**config.mk**
```make
export PLATFORM = asap7
export DESIGN_NAME = execute_unit_md
export DESIGN_NICKNAME = d
export VERILOG_FILES = /design/src/rtl/execute_unit_md.sv
export SDC_FILE = /design/constraint.sdc
export NUM_CORES = 2
export LEC_CHECK = 0
export BUFFER_PORTS_ARGS = -buffer_cell BUFx4_ASAP7_75t_R
export CORE_UTILIZATION = 30
export CORNER = WC
export CTS_CLUSTER_DIAMETER = 5
export CTS_CLUSTER_SIZE = 20
export DETAILED_ROUTE_END_ITERATION = 8
export PLACE_DENSITY = 0.46
export SYNTH_ARGS = -nofsm -noshare
export SYNTH_HDL_FRONTEND = slang
export SYNTH_SLANG_ARGS = --single-unit
```
**constraint.sdc**
```tcl
# times in ps, capacitances in fF
create_clock -name clk -period 1870 [get_ports clk]
set_input_delay 561 -clock clk [delete_from_list [all_inputs] [get_ports clk]]
set_output_delay 561 -clock clk [all_outputs]
set_load 1 [all_outputs]
```
**src/rtl/execute_unit_md.sv**
```systemverilog
// RV32IM execute stage: single-cycle ALU/branch judge, fixed-latency multiply and
// iterative restoring divide, with valid/ready handshakes toward ID/EX and MEM.
module execute_unit_md #(
    parameter int XLEN    = 32,
    parameter int MUL_LAT = 2,
    parameter int M_EXT   = 1
) (
    input  logic            clk,
    input  logic            rst,
    input  logic            flush,
    input  logic            in_valid,
    output logic            in_ready,
    input  logic [31:0]     instruction,
    input  logic            alu_op1_src,
    input  logic [XLEN-1:0] reg1_rd,
    input  logic [XLEN-1:0] pc,
    input  logic            alu_op2_src,
    input  logic [XLEN-1:0] reg2_rd,
    input  logic [XLEN-1:0] imm,
    output logic            out_valid,
    input  logic            out_ready,
    output logic [XLEN-1:0] alu_result,
    output logic            jump_flag,
    output logic            illegal_op,
    output logic            busy
);
    localparam int SH_W    = $clog2(XLEN);
    localparam int CNT_MAX = (XLEN > MUL_LAT) ? XLEN : MUL_LAT;
    localparam int CNT_W   = $clog2(CNT_MAX + 1);
    localparam logic [XLEN-1:0] MIN_NEG = {1'b1, {(XLEN-1){1'b0}}};

    typedef enum logic [1:0] {S_IDLE, S_MUL, S_DIV, S_DONE} state_t;

    state_t           state, next_state, start_state;
    logic [CNT_W-1:0] cnt;
    logic [6:0]       opcode, funct7;
    logic [2:0]       funct3;
    logic [XLEN-1:0]  op1, op2, dec_result, div_special_result;
    logic             dec_jump, dec_illegal, dec_mul, dec_div, div_special;
    logic             accept, div_signed, a_neg, b_neg, unused_fields;
    logic [XLEN-1:0]  opa_p1, opb_p1, quo_p1, rem_p1, dvs_p1;
    logic [2:0]       f3_p1;
    logic             neg_q_p1, neg_r_p1;
    logic [XLEN:0]    rem_sh, trial;
    logic [XLEN-1:0]  rem_nx, quo_nx, div_final;

    function automatic logic [XLEN-1:0] alu_fn(input logic [2:0] f3, input logic alt,
                                               input logic [XLEN-1:0] a, input logic [XLEN-1:0] b);
        logic signed [XLEN-1:0] sa, sb;
        logic [SH_W-1:0]        sh;
        sa = a;
        sb = b;
        sh = b[SH_W-1:0];
        case (f3)
            3'b000:  alu_fn = alt ? a - b : a + b;
            3'b001:  alu_fn = a << sh;
            3'b010:  alu_fn = {{(XLEN-1){1'b0}}, sa < sb};
            3'b011:  alu_fn = {{(XLEN-1){1'b0}}, a < b};
            3'b100:  alu_fn = a ^ b;
            3'b101: begin
                if (alt) alu_fn = sa >>> sh;
                else     alu_fn = a >> sh;
            end
            3'b110:  alu_fn = a | b;
            default: alu_fn = a & b;
        endcase
    endfunction

    function automatic logic branch_fn(input logic [2:0] f3, input logic [XLEN-1:0] a,
                                       input logic [XLEN-1:0] b);
        logic signed [XLEN-1:0] sa, sb;
        sa = a;
        sb = b;
        case (f3)
            3'b000:  branch_fn = (a == b);
            3'b001:  branch_fn = (a != b);
            3'b100:  branch_fn = (sa < sb);
            3'b101:  branch_fn = (sa >= sb);
            3'b110:  branch_fn = (a < b);
            3'b111:  branch_fn = (a >= b);
            default: branch_fn = 1'b0;
        endcase
    endfunction

    // Sign/zero extension to 2*XLEN yields correct high halves for all four variants.
    function automatic logic [XLEN-1:0] mul_fn(input logic [2:0] f3, input logic [XLEN-1:0] a,
                                               input logic [XLEN-1:0] b);
        logic [2*XLEN-1:0] ax, bx, prod;
        ax   = {{XLEN{a[XLEN-1] & (f3 == 3'b001 || f3 == 3'b010)}}, a};
        bx   = {{XLEN{b[XLEN-1] & (f3 == 3'b001)}}, b};
        prod = ax * bx;
        mul_fn = (f3 == 3'b000) ? prod[XLEN-1:0] : prod[2*XLEN-1:XLEN];
    endfunction

    assign opcode        = instruction[6:0];
    assign funct3        = instruction[14:12];
    assign funct7        = instruction[31:25];
    assign unused_fields = ^{instruction[24:15], instruction[11:7]};
    assign op1           = alu_op1_src ? pc : reg1_rd;
    assign op2           = alu_op2_src ? imm : reg2_rd;

    always_comb begin
        dec_result  = '0;
        dec_jump    = 1'b0;
        dec_illegal = 1'b0;
        dec_mul     = 1'b0;
        dec_div     = 1'b0;
        case (opcode)
            7'b0110011: begin
                if (funct7 == 7'b0000001) begin
                    if (M_EXT != 0) begin
                        dec_mul = !funct3[2];
                        dec_div = funct3[2];
                    end else begin
                        dec_illegal = 1'b1;
                    end
                end else if (funct7 == 7'b0000000 ||
                             (funct7 == 7'b0100000 && (funct3 == 3'b000 || funct3 == 3'b101))) begin
                    dec_result = alu_fn(funct3, funct7[5], op1, op2);
                end else begin
                    dec_illegal = 1'b1;
                end
            end
            7'b0010011: begin
                if ((funct3 == 3'b001 && funct7 != 7'd0) ||
                    (funct3 == 3'b101 && funct7 != 7'd0 && funct7 != 7'b0100000))
                    dec_illegal = 1'b1;
                else
                    dec_result = alu_fn(funct3, funct3 == 3'b101 && funct7[5], op1, op2);
            end
            7'b0110111:                         dec_result = op2;
            7'b0010111, 7'b0000011, 7'b0100011: dec_result = op1 + op2;
            7'b1101111, 7'b1100111: begin
                dec_result = pc + XLEN'(4);
                dec_jump   = 1'b1;
            end
            7'b1100011: begin
                if (funct3[2:1] == 2'b01) begin
                    dec_illegal = 1'b1;
                end else begin
                    dec_result = op1 + op2;
                    dec_jump   = branch_fn(funct3, reg1_rd, reg2_rd);
                end
            end
            default: dec_illegal = 1'b1;
        endcase
    end

    // Zero divisor and min/-1 bypass the iteration entirely.
    assign div_signed = !funct3[0];
    assign a_neg      = div_signed & op1[XLEN-1];
    assign b_neg      = div_signed & op2[XLEN-1];

    always_comb begin
        div_special        = 1'b0;
        div_special_result = '0;
        if (op2 == '0) begin
            div_special        = 1'b1;
            div_special_result = funct3[1] ? op1 : '1;
        end else if (div_signed && op1 == MIN_NEG && op2 == '1) begin
            div_special        = 1'b1;
            div_special_result = funct3[1] ? '0 : MIN_NEG;
        end
    end

    always_comb begin
        start_state = S_DONE;
        if (dec_mul && MUL_LAT != 0)      start_state = S_MUL;
        else if (dec_div && !div_special) start_state = S_DIV;
    end

    assign in_ready  = !flush && (state == S_IDLE || (state == S_DONE && out_ready));
    assign accept    = in_valid && in_ready;
    assign out_valid = (state == S_DONE);
    assign busy      = (state == S_MUL) || (state == S_DIV);

    always_ff @(posedge clk or posedge rst) begin
        if (rst) state <= S_IDLE;
        else     state <= next_state;
    end

    always_comb begin
        next_state = state;
        if (flush) begin
            next_state = S_IDLE;
        end else begin
            case (state)
                S_IDLE: if (accept) next_state = start_state;
                S_DONE: begin
                    if (accept)         next_state = start_state;
                    else if (out_ready) next_state = S_IDLE;
                end
                S_MUL, S_DIV: if (cnt == CNT_W'(1)) next_state = S_DONE;
                default: next_state = S_IDLE;
            endcase
        end
    end

    always_ff @(posedge clk or posedge rst) begin
        if (rst)
            cnt <= '0;
        else if (flush)
            cnt <= '0;
        else if (accept)
            cnt <= (start_state == S_MUL) ? CNT_W'(MUL_LAT) :
                   (start_state == S_DIV) ? CNT_W'(XLEN) : '0;
        else if (busy)
            cnt <= cnt - CNT_W'(1);
    end

    // Restoring step: shift in the next dividend bit, keep the subtraction if it did not borrow.
    always_comb begin
        rem_sh = {rem_p1, quo_p1[XLEN-1]};
        trial  = rem_sh - {1'b0, dvs_p1};
        quo_nx = {quo_p1[XLEN-2:0], !trial[XLEN]};
        rem_nx = trial[XLEN] ? rem_sh[XLEN-1:0] : trial[XLEN-1:0];
        if (f3_p1[1]) div_final = neg_r_p1 ? -rem_nx : rem_nx;
        else          div_final = neg_q_p1 ? -quo_nx : quo_nx;
    end

    always_ff @(posedge clk) begin
        if (accept) begin
            opa_p1   <= op1;
            opb_p1   <= op2;
            f3_p1    <= funct3;
            quo_p1   <= a_neg ? -op1 : op1;
            dvs_p1   <= b_neg ? -op2 : op2;
            rem_p1   <= '0;
            neg_q_p1 <= a_neg ^ b_neg;
            neg_r_p1 <= a_neg;
        end else if (state == S_DIV) begin
            quo_p1 <= quo_nx;
            rem_p1 <= rem_nx;
        end
    end

    // Result registers change only on accept or multi-cycle completion, so S_DONE holds them.
    always_ff @(posedge clk or posedge rst) begin
        if (rst) begin
            alu_result <= '0;
            jump_flag  <= 1'b0;
            illegal_op <= 1'b0;
        end else if (!flush) begin
            if (accept) begin
                jump_flag  <= dec_jump;
                illegal_op <= dec_illegal;
                if (dec_mul && MUL_LAT == 0) alu_result <= mul_fn(funct3, op1, op2);
                else if (dec_div)            alu_result <= div_special_result;
                else                         alu_result <= dec_result;
            end else if (state == S_MUL && cnt == CNT_W'(1)) begin
                alu_result <= mul_fn(f3_p1, opa_p1, opb_p1);
            end else if (state == S_DIV && cnt == CNT_W'(1)) begin
                alu_result <= div_final;
            end
        end
    end
endmodule

```
**asap7_excerpts/config.mk**
```make
# Some lines of asap7/config.mk
# A value set with ?= is a default, which the design's own settings replace.
export DONT_USE_CELLS          = *x1p*_ASAP7* *xp*_ASAP7*
export DONT_USE_CELLS          += SDF* ICG*
export MIN_ROUTING_LAYER       ?= M2
export MIN_CLK_ROUTING_LAYER   ?= M4
export MAX_ROUTING_LAYER       ?= M7
```
**asap7_excerpts/tech.lef**
```lef
# Some lines of asap7/lef/asap7_tech_1x_201209.lef
LAYER M1
  TYPE ROUTING ;
  DIRECTION VERTICAL ;
  PITCH 0.036 ;
  WIDTH 0.018 ;
END M1
LAYER M2
  TYPE ROUTING ;
  DIRECTION HORIZONTAL ;
  WIDTH 0.018 ;
  PITCH 0.045 0.036 ;
END M2
LAYER M3
  TYPE ROUTING ;
  DIRECTION VERTICAL ;
  PITCH 0.036 ;
  WIDTH 0.018 ;
END M3
LAYER M4
  TYPE ROUTING ;
  DIRECTION HORIZONTAL ;
  PITCH 0.048 ;
  WIDTH 0.024 ;
END M4
LAYER M5
  TYPE ROUTING ;
  DIRECTION VERTICAL ;
  PITCH 0.048 ;
  WIDTH 0.024 ;
END M5
LAYER M6
  TYPE ROUTING ;
  DIRECTION HORIZONTAL ;
  PITCH 0.064 ;
  WIDTH 0.032 ;
END M6
LAYER M7
  TYPE ROUTING ;
  DIRECTION VERTICAL ;
  PITCH 0.064 ;
  WIDTH 0.032 ;
  TYPE ROUTING ;
  DIRECTION VERTICAL ;
END M7
# Some lines of asap7/lef/asap7sc7p5t_28_R_1x_220121a.lef
SITE asap7sc7p5t
  CLASS CORE ;
  SIZE 0.054 BY 0.270 ;
END asap7sc7p5t
```
**asap7_excerpts/setRC.tcl**
```tcl
# Some lines of asap7/setRC.tcl
# Resistance in kohm and capacitance in fF, per um of wire. Final timing uses extracted values instead.
set_layer_rc -layer M2 -resistance 4.62311E-02 -capacitance 1.84542E-01
set_layer_rc -layer M3 -resistance 3.63251E-02 -capacitance 1.53955E-01
set_layer_rc -layer M4 -resistance 2.03083E-02 -capacitance 1.89434E-01
set_layer_rc -layer M5 -resistance 1.93005E-02 -capacitance 1.71593E-01
set_layer_rc -layer M6 -resistance 1.18619E-02 -capacitance 1.76146E-01
set_layer_rc -layer M7 -resistance 1.25311E-02 -capacitance 1.47030E-01
set_wire_rc -signal -resistance 3.23151E-02 -capacitance 1.73323E-01
set_wire_rc -clock -resistance 5.13971E-02 -capacitance 1.44549E-01
```
**asap7_excerpts/cells.lib**
```liberty
/* Excerpt of the cell library that the flow read, with its values unchanged. Cells: for some kinds
   of gate, the type with the most total area after synthesis. It also covers part of the worst
   setup path after layout. Delay tables are given for some arcs of that path. Where several tables
   fit an arc's edges, the slowest sets its delay; tables that set no delay on this path are left
   out. The other tables are samples, cut to their first index points. All files have the units and
   conditions of the first. Other cells, attributes and tables are omitted. */
/* asap7/lib/NLDM/asap7sc7p5t_INVBUF_RVT_SS_nldm_220122.lib.gz */
library (asap7sc7p5t_INVBUF_RVT_SS_nldm_211120) {
  delay_model : table_lookup;
  capacitive_load_unit (1,ff);
  leakage_power_unit : "1pW";
  time_unit : "1ps";
  voltage_unit : "1V";
  input_threshold_pct_fall : 50;
  input_threshold_pct_rise : 50;
  nom_temperature : 100;
  nom_voltage : 0.63;
  output_threshold_pct_fall : 50;
  output_threshold_pct_rise : 50;
  slew_lower_threshold_pct_fall : 10;
  slew_lower_threshold_pct_rise : 10;
  slew_upper_threshold_pct_fall : 90;
  slew_upper_threshold_pct_rise : 90;
  operating_conditions (PVT_0P63V_100C) {
    process : 1;
    temperature : 100;
    voltage : 0.63;
  }
  cell (INVx1_ASAP7_75t_R) {
    area : 0.04374;
    leakage_power () {
      value : 707.158;
    }
    pin (Y) {
      direction : output;
      function : "!A";
    }
    pin (A) {
      direction : input;
      capacitance : 0.578766;
    }
  }
}
/* asap7/lib/NLDM/asap7sc7p5t_SIMPLE_RVT_SS_nldm_211120.lib.gz */
library (asap7sc7p5t_SIMPLE_RVT_SS_nldm_211120) {
  lu_table_template (delay_template_7x7_x1) {
    variable_1 : input_net_transition;
    variable_2 : total_output_net_capacitance;
  }
  power_lut_template (power_template_7x7_x1) {
    variable_1 : input_transition_time;
    variable_2 : total_output_net_capacitance;
  }
  cell (FAx1_ASAP7_75t_R) {
    area : 0.20412;
    leakage_power () {
      value : 2874.07;
    }
    pin (CON) {
      direction : output;
      function : "(!A * !B) + (!A * !CI) + (!B * !CI)";
      internal_power () {
        related_pin : "CI";
        when : "(!A * B)";
        rise_power (power_template_7x7_x1) {
          index_1 ("5, 10, 20");
          index_2 ("0.72, 1.44");
          values ( \
            "0.164031, 0.164615", \
            "0.163031, 0.16404", \
            "0.160491, 0.161748" \
          );
        }
      }
    }
    pin (SN) {
      direction : output;
      function : "(A * B * !CI) + (A * !B * CI) + (!A * B * CI) + (!A * !B * !CI)";
      timing () {
        related_pin : "B";
        timing_sense : positive_unate;
        timing_type : combinational;
        when : "(A * !CI)";
        cell_rise (delay_template_7x7_x1) {
          index_1 ("5, 10, 20, 40, 80, 160, 320");
          index_2 ("0.72, 1.44, 2.88, 5.76, 11.52, 23.04, 46.08");
          values ( \
            "49.6493, 69.8601, 109.566, 188.042, 344.893, 658.016, 1284.41", \
            "51.0833, 71.4458, 111.14, 189.793, 346.609, 659.72, 1285.93", \
            "54.1631, 74.5127, 114.388, 193.05, 349.7, 663.272, 1289.35", \
            "60.6575, 80.8915, 120.762, 199.543, 356.289, 669.707, 1295.81", \
            "72.531, 94.2804, 134.728, 213.575, 369.97, 683.161, 1309.32", \
            "89.3705, 114.557, 158.85, 240.171, 396.297, 708.929, 1335.22", \
            "112.997, 142.293, 194.994, 287.797, 451.469, 762.651, 1387.27" \
          );
        }
      }
    }
    pin (A) {
      direction : input;
      capacitance : 1.68142;
    }
    pin (B) {
      direction : input;
      capacitance : 1.83977;
    }
    pin (CI) {
      direction : input;
      capacitance : 1.3961;
    }
  }
  cell (NOR2x1_ASAP7_75t_R) {
    area : 0.08748;
    leakage_power () {
      value : 1352.53;
    }
    pin (Y) {
      direction : output;
      function : "(!A * !B)";
    }
    pin (A) {
      direction : input;
      capacitance : 0.940205;
    }
    pin (B) {
      direction : input;
      capacitance : 0.955654;
    }
  }
  cell (OR3x1_ASAP7_75t_R) {
    area : 0.08748;
    pin (Y) {
      direction : output;
      function : "(A) + (B) + (C)";
      timing () {
        related_pin : "A";
        timing_sense : positive_unate;
        timing_type : combinational;
        cell_fall (delay_template_7x7_x1) {
          index_1 ("5, 10, 20, 40, 80, 160, 320");
          index_2 ("0.72, 1.44, 2.88, 5.76, 11.52, 23.04, 46.08");
          values ( \
            "40.2782, 45.7847, 54.8203, 70.3233, 98.9317, 154.837, 266.233", \
            "41.0128, 46.5391, 55.5728, 71.062, 99.6926, 155.596, 266.997", \
            "43.2267, 48.7517, 57.772, 73.2835, 101.901, 157.831, 269.216", \
            "48.7704, 54.2611, 63.2867, 78.7947, 107.433, 163.352, 274.741", \
            "58.1873, 64.1409, 73.3708, 89.0467, 117.685, 173.83, 285.179", \
            "71.2779, 77.2032, 86.6937, 102.781, 132.016, 187.896, 299.295", \
            "89.822, 96.1613, 106.068, 122.492, 151.865, 208.502, 320.693" \
          );
        }
      }
    }
    pin (A) {
      direction : input;
      capacitance : 0.549179;
    }
    pin (B) {
      direction : input;
      capacitance : 0.510903;
    }
    pin (C) {
      direction : input;
      capacitance : 0.511424;
    }
  }
  cell (XNOR2x2_ASAP7_75t_R) {
    area : 0.16038;
    leakage_power () {
      value : 3279.96;
    }
    pin (Y) {
      direction : output;
      function : "(A * B) + (!A * !B)";
    }
    pin (A) {
      direction : input;
      capacitance : 0.902191;
    }
    pin (B) {
      direction : input;
      capacitance : 0.858791;
    }
  }
}
```
# Word-level counts from Yosys, hierarchy flattened
# Index checks and enable logic that the tools add are counted.
# word_totals
reg_bits	207
latchBits	0
ramBits	0
rom_bits	0
input_bits	167
output_inout_bits	37
wordCells	173
mem_count	0
# op_classes
add_sub_neg	9
multipliers	1
div	0
order_cmp	6
eq_ne	35
n_shift	3
n_mux	57
n_bitwise	9
n_reduce_logical	40
# op_table
op	count
2-to-1 mux 32 bit	27
one-hot mux 32 bit (7 select lines)	2
one-hot mux 32 bit (6 select lines)	1
< comparator 32 bit	4
negator 32 bit	4
equality test 32 bit (second input constant)	2
greater-or-equal comparator 32 bit	2
multiplier 33 x 33 -> 64 bit	1
subtractor 33 x 32 -> 33 bit	1
adder 32 x 3 -> 32 bit (second input constant)	1
adder 32 bit	1
AND 32 bit	1
equality test 32 bit	1
logical NOT 32 bit	1
!= test 32 bit	1
bitwise OR 32 bit	1
<< shifter 32 x 5 -> 32 bit	1
right shift 32 x 5 -> 32 bit	1
>>> shifter 32 x 5 -> 32 bit	1
subtractor 32 bit	1
XOR 32 bit	1
2-to-1 mux 6 bit	5
equality test 7 x 6 -> 1 bit (second input constant)	4
equality test 7 bit (second input constant)	3
36 further kinds	92

# Logic depth before layout (Yosys ltp)
# depth
depth_word	15
depth_mapped	42
depth_no_buf	38

# Worst setup path before layout
# OpenSTA, ideal clock, no wires.
# synth_path
kind	input port to flip-flop
from	input port alu_op2_src
to	register alu_result[0]
setup_time_ps	40.4
arrival_ps	2017.6
required_ps	1829.6
setup_slack_ps	-188.0
stages	33
path_buffers	9
path_cell_list	BUFx6f -> INVx2 -> BUFx2 -> BUFx2 -> BUFx2 -> BUFx2 -> AOI21x1 -> INVx1 -> BUFx2 -> BUFx2 -> BUFx2 -> BUFx2 -> FAx1 -> INVx1 -> FAx1 -> INVx1 -> FAx1 -> MAJx2 -> OA211x2 -> OA31x2 -> OA31x2 -> AO22x1 -> NAND2x1 -> AOI21x1 -> AO221x1 -> AND2x2 -> AO21x1 -> MAJx2 -> MAJx2 -> OR4x1 -> OA211x2 -> OA21x2 -> OAI22x1
# synth_between
elab_chain_len	9
word_cells_on_any_way	29
classes_between	add/sub: 2; order compare: 2; eq/ne: 1; shift: 3; mux: 16; bitwise: 3; reduce/logical: 2
# synth_lines
element	line_no	text
start, declared	17	input logic alu_op2_src,
2-to-1 mux 32 bit (*)	100	assign op2 = alu_op2_src ? imm : reg2_rd;
net op2[2]	38	logic [XLEN-1:0] op1, op2, dec_result, div_special_result;
branches (longest 6 deep; another with < comparator 32 bit)	--	
2-to-1 mux 32 bit (*)	248	else if (dec_div) alu_result <= div_special_result;
2-to-1 mux 32 bit (*)	244	if (accept) begin
end signal, assigned	247	if (dec_mul && MUL_LAT == 0) alu_result <= mul_fn(funct3, op1, op2);
end signal, assigned	248	
end signal, assigned	249	else alu_result <= dec_result;
end, declared	22	output logic [XLEN-1:0] alu_result,
# Mark *: on every way through the listed nets, which the timed path passes.
# A chain may end at the register's enable or synchronous reset.

# Worst setup path in the final report
# layout_path
from	register opb_p1[0]
to	register alu_result[30]
# layout_between
elab_chain_len	4
# layout_lines
element	line_no	text
start, declared	41	logic [XLEN-1:0] opa_p1, opb_p1, quo_p1, rem_p1, dvs_p1;
start signal, assigned	224	opb_p1 <= op2;
multiplier 33 x 33 -> 64 bit	91	prod = ax * bx;
2-to-1 mux 32 bit	92	mul_fn = (f3 == 3'b000) ? prod[XLEN-1:0] : prod[2*XLEN-1:XLEN];
2-to-1 mux 32 bit	250	end else if (state == S_MUL && cnt == CNT_W'(1)) begin
2-to-1 mux 32 bit	244	
end signal, assigned	247	
end signal, assigned	249	
end signal, assigned	251	alu_result <= mul_fn(f3_p1, opa_p1, opb_p1);
# No other way between the ends.

# Cells and area after synthesis, for the excerpt's cell types
# synth_cells_by_type
cell	count	total_area_um2
FAx1	1033	210.856
NOR2x1	1116	97.628
INVx1	2084	91.154
XNOR2x2	444	71.209
OR3x1	192	16.796
other types (41)	4062	454.794
all cells	8931	942.437

# Slew, load and delay along the final worst setup path
# Extracted parasitics: loads include the wires, and delays are computed at the effective capacitance, not at the whole load.
# layout_path_start
kind	flip-flop to flip-flop
launch_clock_arrival_ps	115.4
# layout_path_arcs
cell	arc	edge_in_out	wire_delay_in_ps	in_slew_ps	fanout	output_load_fF	cell_delay_ps
DFFHQNx3	CLK to QN	rise to fall	0.0	17.1	3	5.34	123.8
BUFx6f	A to Y	fall to fall	1.7	63.9	4	8.94	47.0
BUFx6f	A to Y	fall to fall	2.8	27.9	4	6.22	35.2
NOR2x2	B to Y	fall to rise	0.5	18.4	1	1.60	16.7
FAx1	CI to SN	rise to fall	0.1	20.6	1	0.84	64.2
INVx1	A to Y	fall to rise	0.1	47.2	1	1.89	31.8
FAx1	B to SN	rise to rise	0.1	39.2	1	0.72	60.4
INVx1	A to Y	rise to fall	0.1	56.9	1	1.49	27.5
FAx1	CI to CON	fall to rise	0.1	28.9	2	1.80	48.8
FAx1	CON to SN	rise to fall	0.0	81.8	1	0.70	32.0
BUFx3	A to Y	fall to fall	0.1	40.5	4	3.35	41.4
OR3x1	A to Y	fall to fall	0.1	19.4	1	0.61	42.2
(+18 left out)	--	--	--	--	--	--	--
MAJx2	B to Y	fall to fall	0.1	18.5	2	4.41	56.3
OA21x2	A1 to Y	fall to fall	2.4	37.1	3	4.01	52.0
OAI21x1	A2 to Y	fall to rise	1.6	32.7	2	1.36	26.0
AND4x1	D to Y	rise to rise	0.1	33.5	1	0.60	47.6
INVx1	A to Y	rise to fall	0.0	20.9	1	0.45	12.0
OA211x2	B to Y	fall to fall	0.0	10.5	2	1.68	55.5
OA31x2	A1 to Y	fall to fall	0.1	25.4	3	3.90	49.4
OA211x2	A1 to Y	fall to fall	1.4	34.6	1	0.83	53.0
XNOR2x2	B to Y	fall to fall	0.1	21.0	1	2.36	46.9
AO21x1	A2 to Y	fall to fall	0.8	24.2	1	0.47	32.3
OA211x2	B to Y	fall to fall	0.0	15.4	1	1.23	55.1
AO221x2	C to Y	fall to fall	0.2	26.4	1	0.56	55.8
# layout_path_end
arrival_ps	2001.2
required_ps	1972.6
setup_slack_ps	-28.6

==> results_tabular.tex <==
\begin{tabular}{lr}
\hline
Metric & Value \\
\hline
\multicolumn{2}{l}{\textbf{CTS}} \\
CTS H-tree lvls & 2 \\
Clock Tree Root & BUFx16f \\
Number of clock sinks & 206 \\
Total CTS buffers & 36 \\
Clk buf depth & 3 \\
Clk slew on worst S/H paths & 17 ps \\
Clock tree from TritonCTS & built \\
Number of hold buffers added after cts & 0 \\
Clock latency at the later pin of the worst-skew pair & 118 ps \\
\multicolumn{2}{l}{\textbf{Placement}} \\
Port Buffers & 188 \\
Number of placed cells counting well taps & 9,962 \\
HPWL after DPL & 28.9 mm \\
Pre-CTS setup slack & -115 ps \\
Final weighted congestion in routability-driven placement & 0.636 \\
\multicolumn{2}{l}{\textbf{Timing}} \\
Slew at the pin with the worst max-slew slack & 266 ps \\
Fmax & 0.527 GHz \\
Clock skew after layout & 13.5 ps \\
Post-route fraction of the period consumed by the critical path & 102\% \\
Post-layout min period & 1899 ps \\
Number of pins with negative max-slew slack in the final report & 0 \\
Count of endpoints failing hold in the final timing report & 0 \\
Slack of the critical path & -28.6 ps \\
Unrepaired setup endpoints after global routing & true \\
Worst slew margin relative to its limit & 16.9\% \\
Endpoints failing setup & 2 \\
\multicolumn{2}{l}{\textbf{Logic synthesis}} \\
Instance count of the mapped netlist & 8,931 \\
Synthesized flop and latch total & 206 \\
Top cells by area in the synthesized netlist & FAx1 (22\%), NOR2x1 (10\%), INVx1 (9.7\%) \\
Number of distinct standard cells referenced by the synthesized netlist & 46 \\
Syn. warnings & 1 \\
Sequential share of the synthesized area & 6.76\% \\
Portion of synthesized cell area occupied by the leading cell type & 22.4\% \\
Area of the mapped netlist & 942 µm² \\
Primary FF master, synth & DFFHQNx1 \\
Async set or reset register ratio after synthesis & 20.4\% \\
Biggest area consumer among synthesized cells & FAx1 \\
Avg Synthesized Cell Area & 0.106 µm² \\
\multicolumn{2}{l}{\textbf{Die}} \\
Core area & 0.00313 mm² \\
Total number of placement rows & 207 \\
Boundary pin count & 204 \\
Die area & 0.00337 mm² \\
Die height & 58.0 µm \\
DIE WIDTH & 58.0 µm \\
Initial core utilization & 30.1\% \\
\multicolumn{2}{l}{\textbf{Outcome}} \\
Result of the run & complete, but fails checks \\
Failing checks & negative setup slack \\
\multicolumn{2}{l}{\textbf{Final layout}} \\
Fillers & 16,000 \\
Leading cell types in the layout, fill and taps excluded & INVx1 (2,072), NOR2x1 (1,103), FAx1 (1,033), AO21x1 (631), BUFx2 (597) \\
Most common cell after layout, fill and taps aside & INVx1 \\
Final standard cell count with taps included and fillers excluded & 10,200 \\
Layout Area Growth over Synthesis & 10.6\% \\
Share of layout cells above drive strength 1 & 34.1\% \\
Antenna diode count & 0 \\
Count of nets after finishing & 10,700 \\
\multicolumn{2}{l}{\textbf{Critical path}} \\
Required time at the worst-slack endpoint & 1973 ps \\
Type of origin of the critical path & register \\
Critical path's largest stage delay & 124 ps \\
Kind of capture point of the worst setup path & register \\
Crit-path max FO & 4 \\
Category of the critical setup timing path & reg2reg \\
Count of buffer and inverter cells on the critical path & 8 \\
Slowest cell on crit path & DFFHQNx3 \\
Kind of cell adding the most delay to the critical path & compound AO/OA/AOI/OAI gates \\
Arrival time reported for the critical path endpoint & 2001 ps \\
\multicolumn{2}{l}{\textbf{Route}} \\
M2 layer wirelength in the final routing & 12.7 mm \\
Sum of M3 wire segment lengths after detailed routing & 16.8 mm \\
DR pass1 iterations & 7 \\
Total number of vias & 79,200 \\
Initial DRC count & 1,629 \\
Total detailed-routing wirelength & 34.4 mm \\
Post-detailed-route DRC marker count & 0 \\
Detail-routed net length per standard cell & 3.39 µm \\
Length of routed M4 wiring & 3.91 mm \\
Antenna viol nets, final & 0 \\
Mean number of vias per cell & 7.80 \\
\multicolumn{2}{l}{\textbf{Global route}} \\
Pin count of the biggest net entering global routing & 73 \\
Global-route wire length before repair & 48.3 mm \\
Via count of the first global-routing pass & 70,900 \\
Global-route usage over all layers & 12.1\% \\
Aggregate global routing overflow & 0 \\
\multicolumn{2}{l}{\textbf{Worst hold path}} \\
Worst Hold Class & reg2reg \\
\multicolumn{2}{l}{\textbf{Flow run}} \\
Number of max-capacitance violations reported & 0 \\
\hline
\end{tabular}
[worst paths after layout]
path | cells after the start | to | from | slack [ps]
setup / recovery | 40 | alu_result[30]$_DFFE_PP0P_ | opb_p1[0]$_DFFE_PP_ | -29
hold / removal | 1 | rem_p1[15]$_SDFFE_PP0P_ | rem_p1[15]$_SDFFE_PP0P_ | 89
setup reg to reg | 40 | alu_result[30]$_DFFE_PP0P_ | opb_p1[0]$_DFFE_PP_ | -29
hold reg to reg | 1 | rem_p1[15]$_SDFFE_PP0P_ | rem_p1[15]$_SDFFE_PP0P_ | 89
max in group asynchronous | 3 | alu_result[23]$_DFFE_PP0P_ | rst | 1184
min in group asynchronous | 2 | alu_result[8]$_DFFE_PP0P_ | rst | 497
[cells by family (layout without fill, tap and decap cells)]
logic type | count (synthesis) | in the layout | synth area share [%]
other | 1 | 42 | 0.00464
AO/OA/AOI/OAI | 1595 | 1595 | 18.5
XOR/XNOR | 685 | 685 | 11.7
flip-flops | 206 | 206 | 6.76
adder cells (fa/ha/maj) | 1209 | 1209 | 24.8
AND/OR/NAND/NOR | 2530 | 2530 | 23.8
buffers and inverters | 2705 | 3266 | 14.5
[timing repair]
action                     4_1_cts  5_1_grt
pin swaps                       93      139
resized for setup               37       52
gates cloned                     0        2
setup buffers                   53       77
setup endpoints to repair       13       15
[worst reg2reg max path: cells and delay by family (launching register included)]
family,cells,stage delay [ps]
compound gates,14,626
xor+xnor,3,150
fa+ha+maj,8,433
buf+inv,8,259
flops,1,124
simple gates,7,294
[sequential cells by signal (all words and copies together), names as in the netlist]
name and count:
f3_p1 3, neg_r_p1 1, opb_p1 32, opa_p1 32, dvs_p1 31, quo_p1 32, cnt 6, state 2
illegal_op 1, neg_q_p1 1, rem_p1 32, alu_result 32, jump_flag 1
[cell usage after synthesis, types with 128 or more instances]
library cell	count
AND2x2	370
AND3x1	206
AO21x1	636
BUFx2	613
DFFHQNx1	164
FAx1	1033
INVx1	2084
MAJx2	176
NAND2x1	310
NOR2x1	1116
OA211x2	128
OA21x2	302
OR2x2	217
OR3x1	192
XNOR2x2	444
XOR2x2	241
[layout make-up]
| cell class | count | area (µm²) | share of cell area [%] |
|---|---|---|---|
| sequential | 206 | 64.8 | 6.22 |
| multi-input combinational | 6019 | 743 | 71.3 |
| clock inverter | 21 | 4.67 | 0.448 |
| clock buffer | 44 | 17.4 | 1.67 |
| tie | 42 | 1.84 | 0.176 |
| inverter | 2087 | 91.5 | 8.78 |
| timing repair buffer | 1114 | 101 | 9.68 |
| tap | 623 | 18.2 | 1.74 |
[stage by stage]
step / TNS, ps / hold WS, ps / utilization [%] / area [µm²]
global placement: -645 / 88.0 / 32.2 / 1010
floorplan: -95.8 / 79.4 / - / 946
finish: -50.7 / 89.4 / 33.3 / 1040
CTS: -22.7 / 90.1 / 33.1 / 1030
global route: -496 / 92.8 / 33.3 / 1040
detailed placement: -838 / 88.8 / 32.2 / 1010
[routing by layer]
metal  vias up  share of wire, %  track usage, %
M7           -                 0               0
M6           0             0.032               0
M5          12               2.8            2.13
M4         401                11            3.51
M3        5515                49            24.7
M2       47000                37            28.3
M1       26300                 -               -
Power is not shown: default switching activity piles up to over one toggle a cycle in this logic, so the estimate is an artifact.
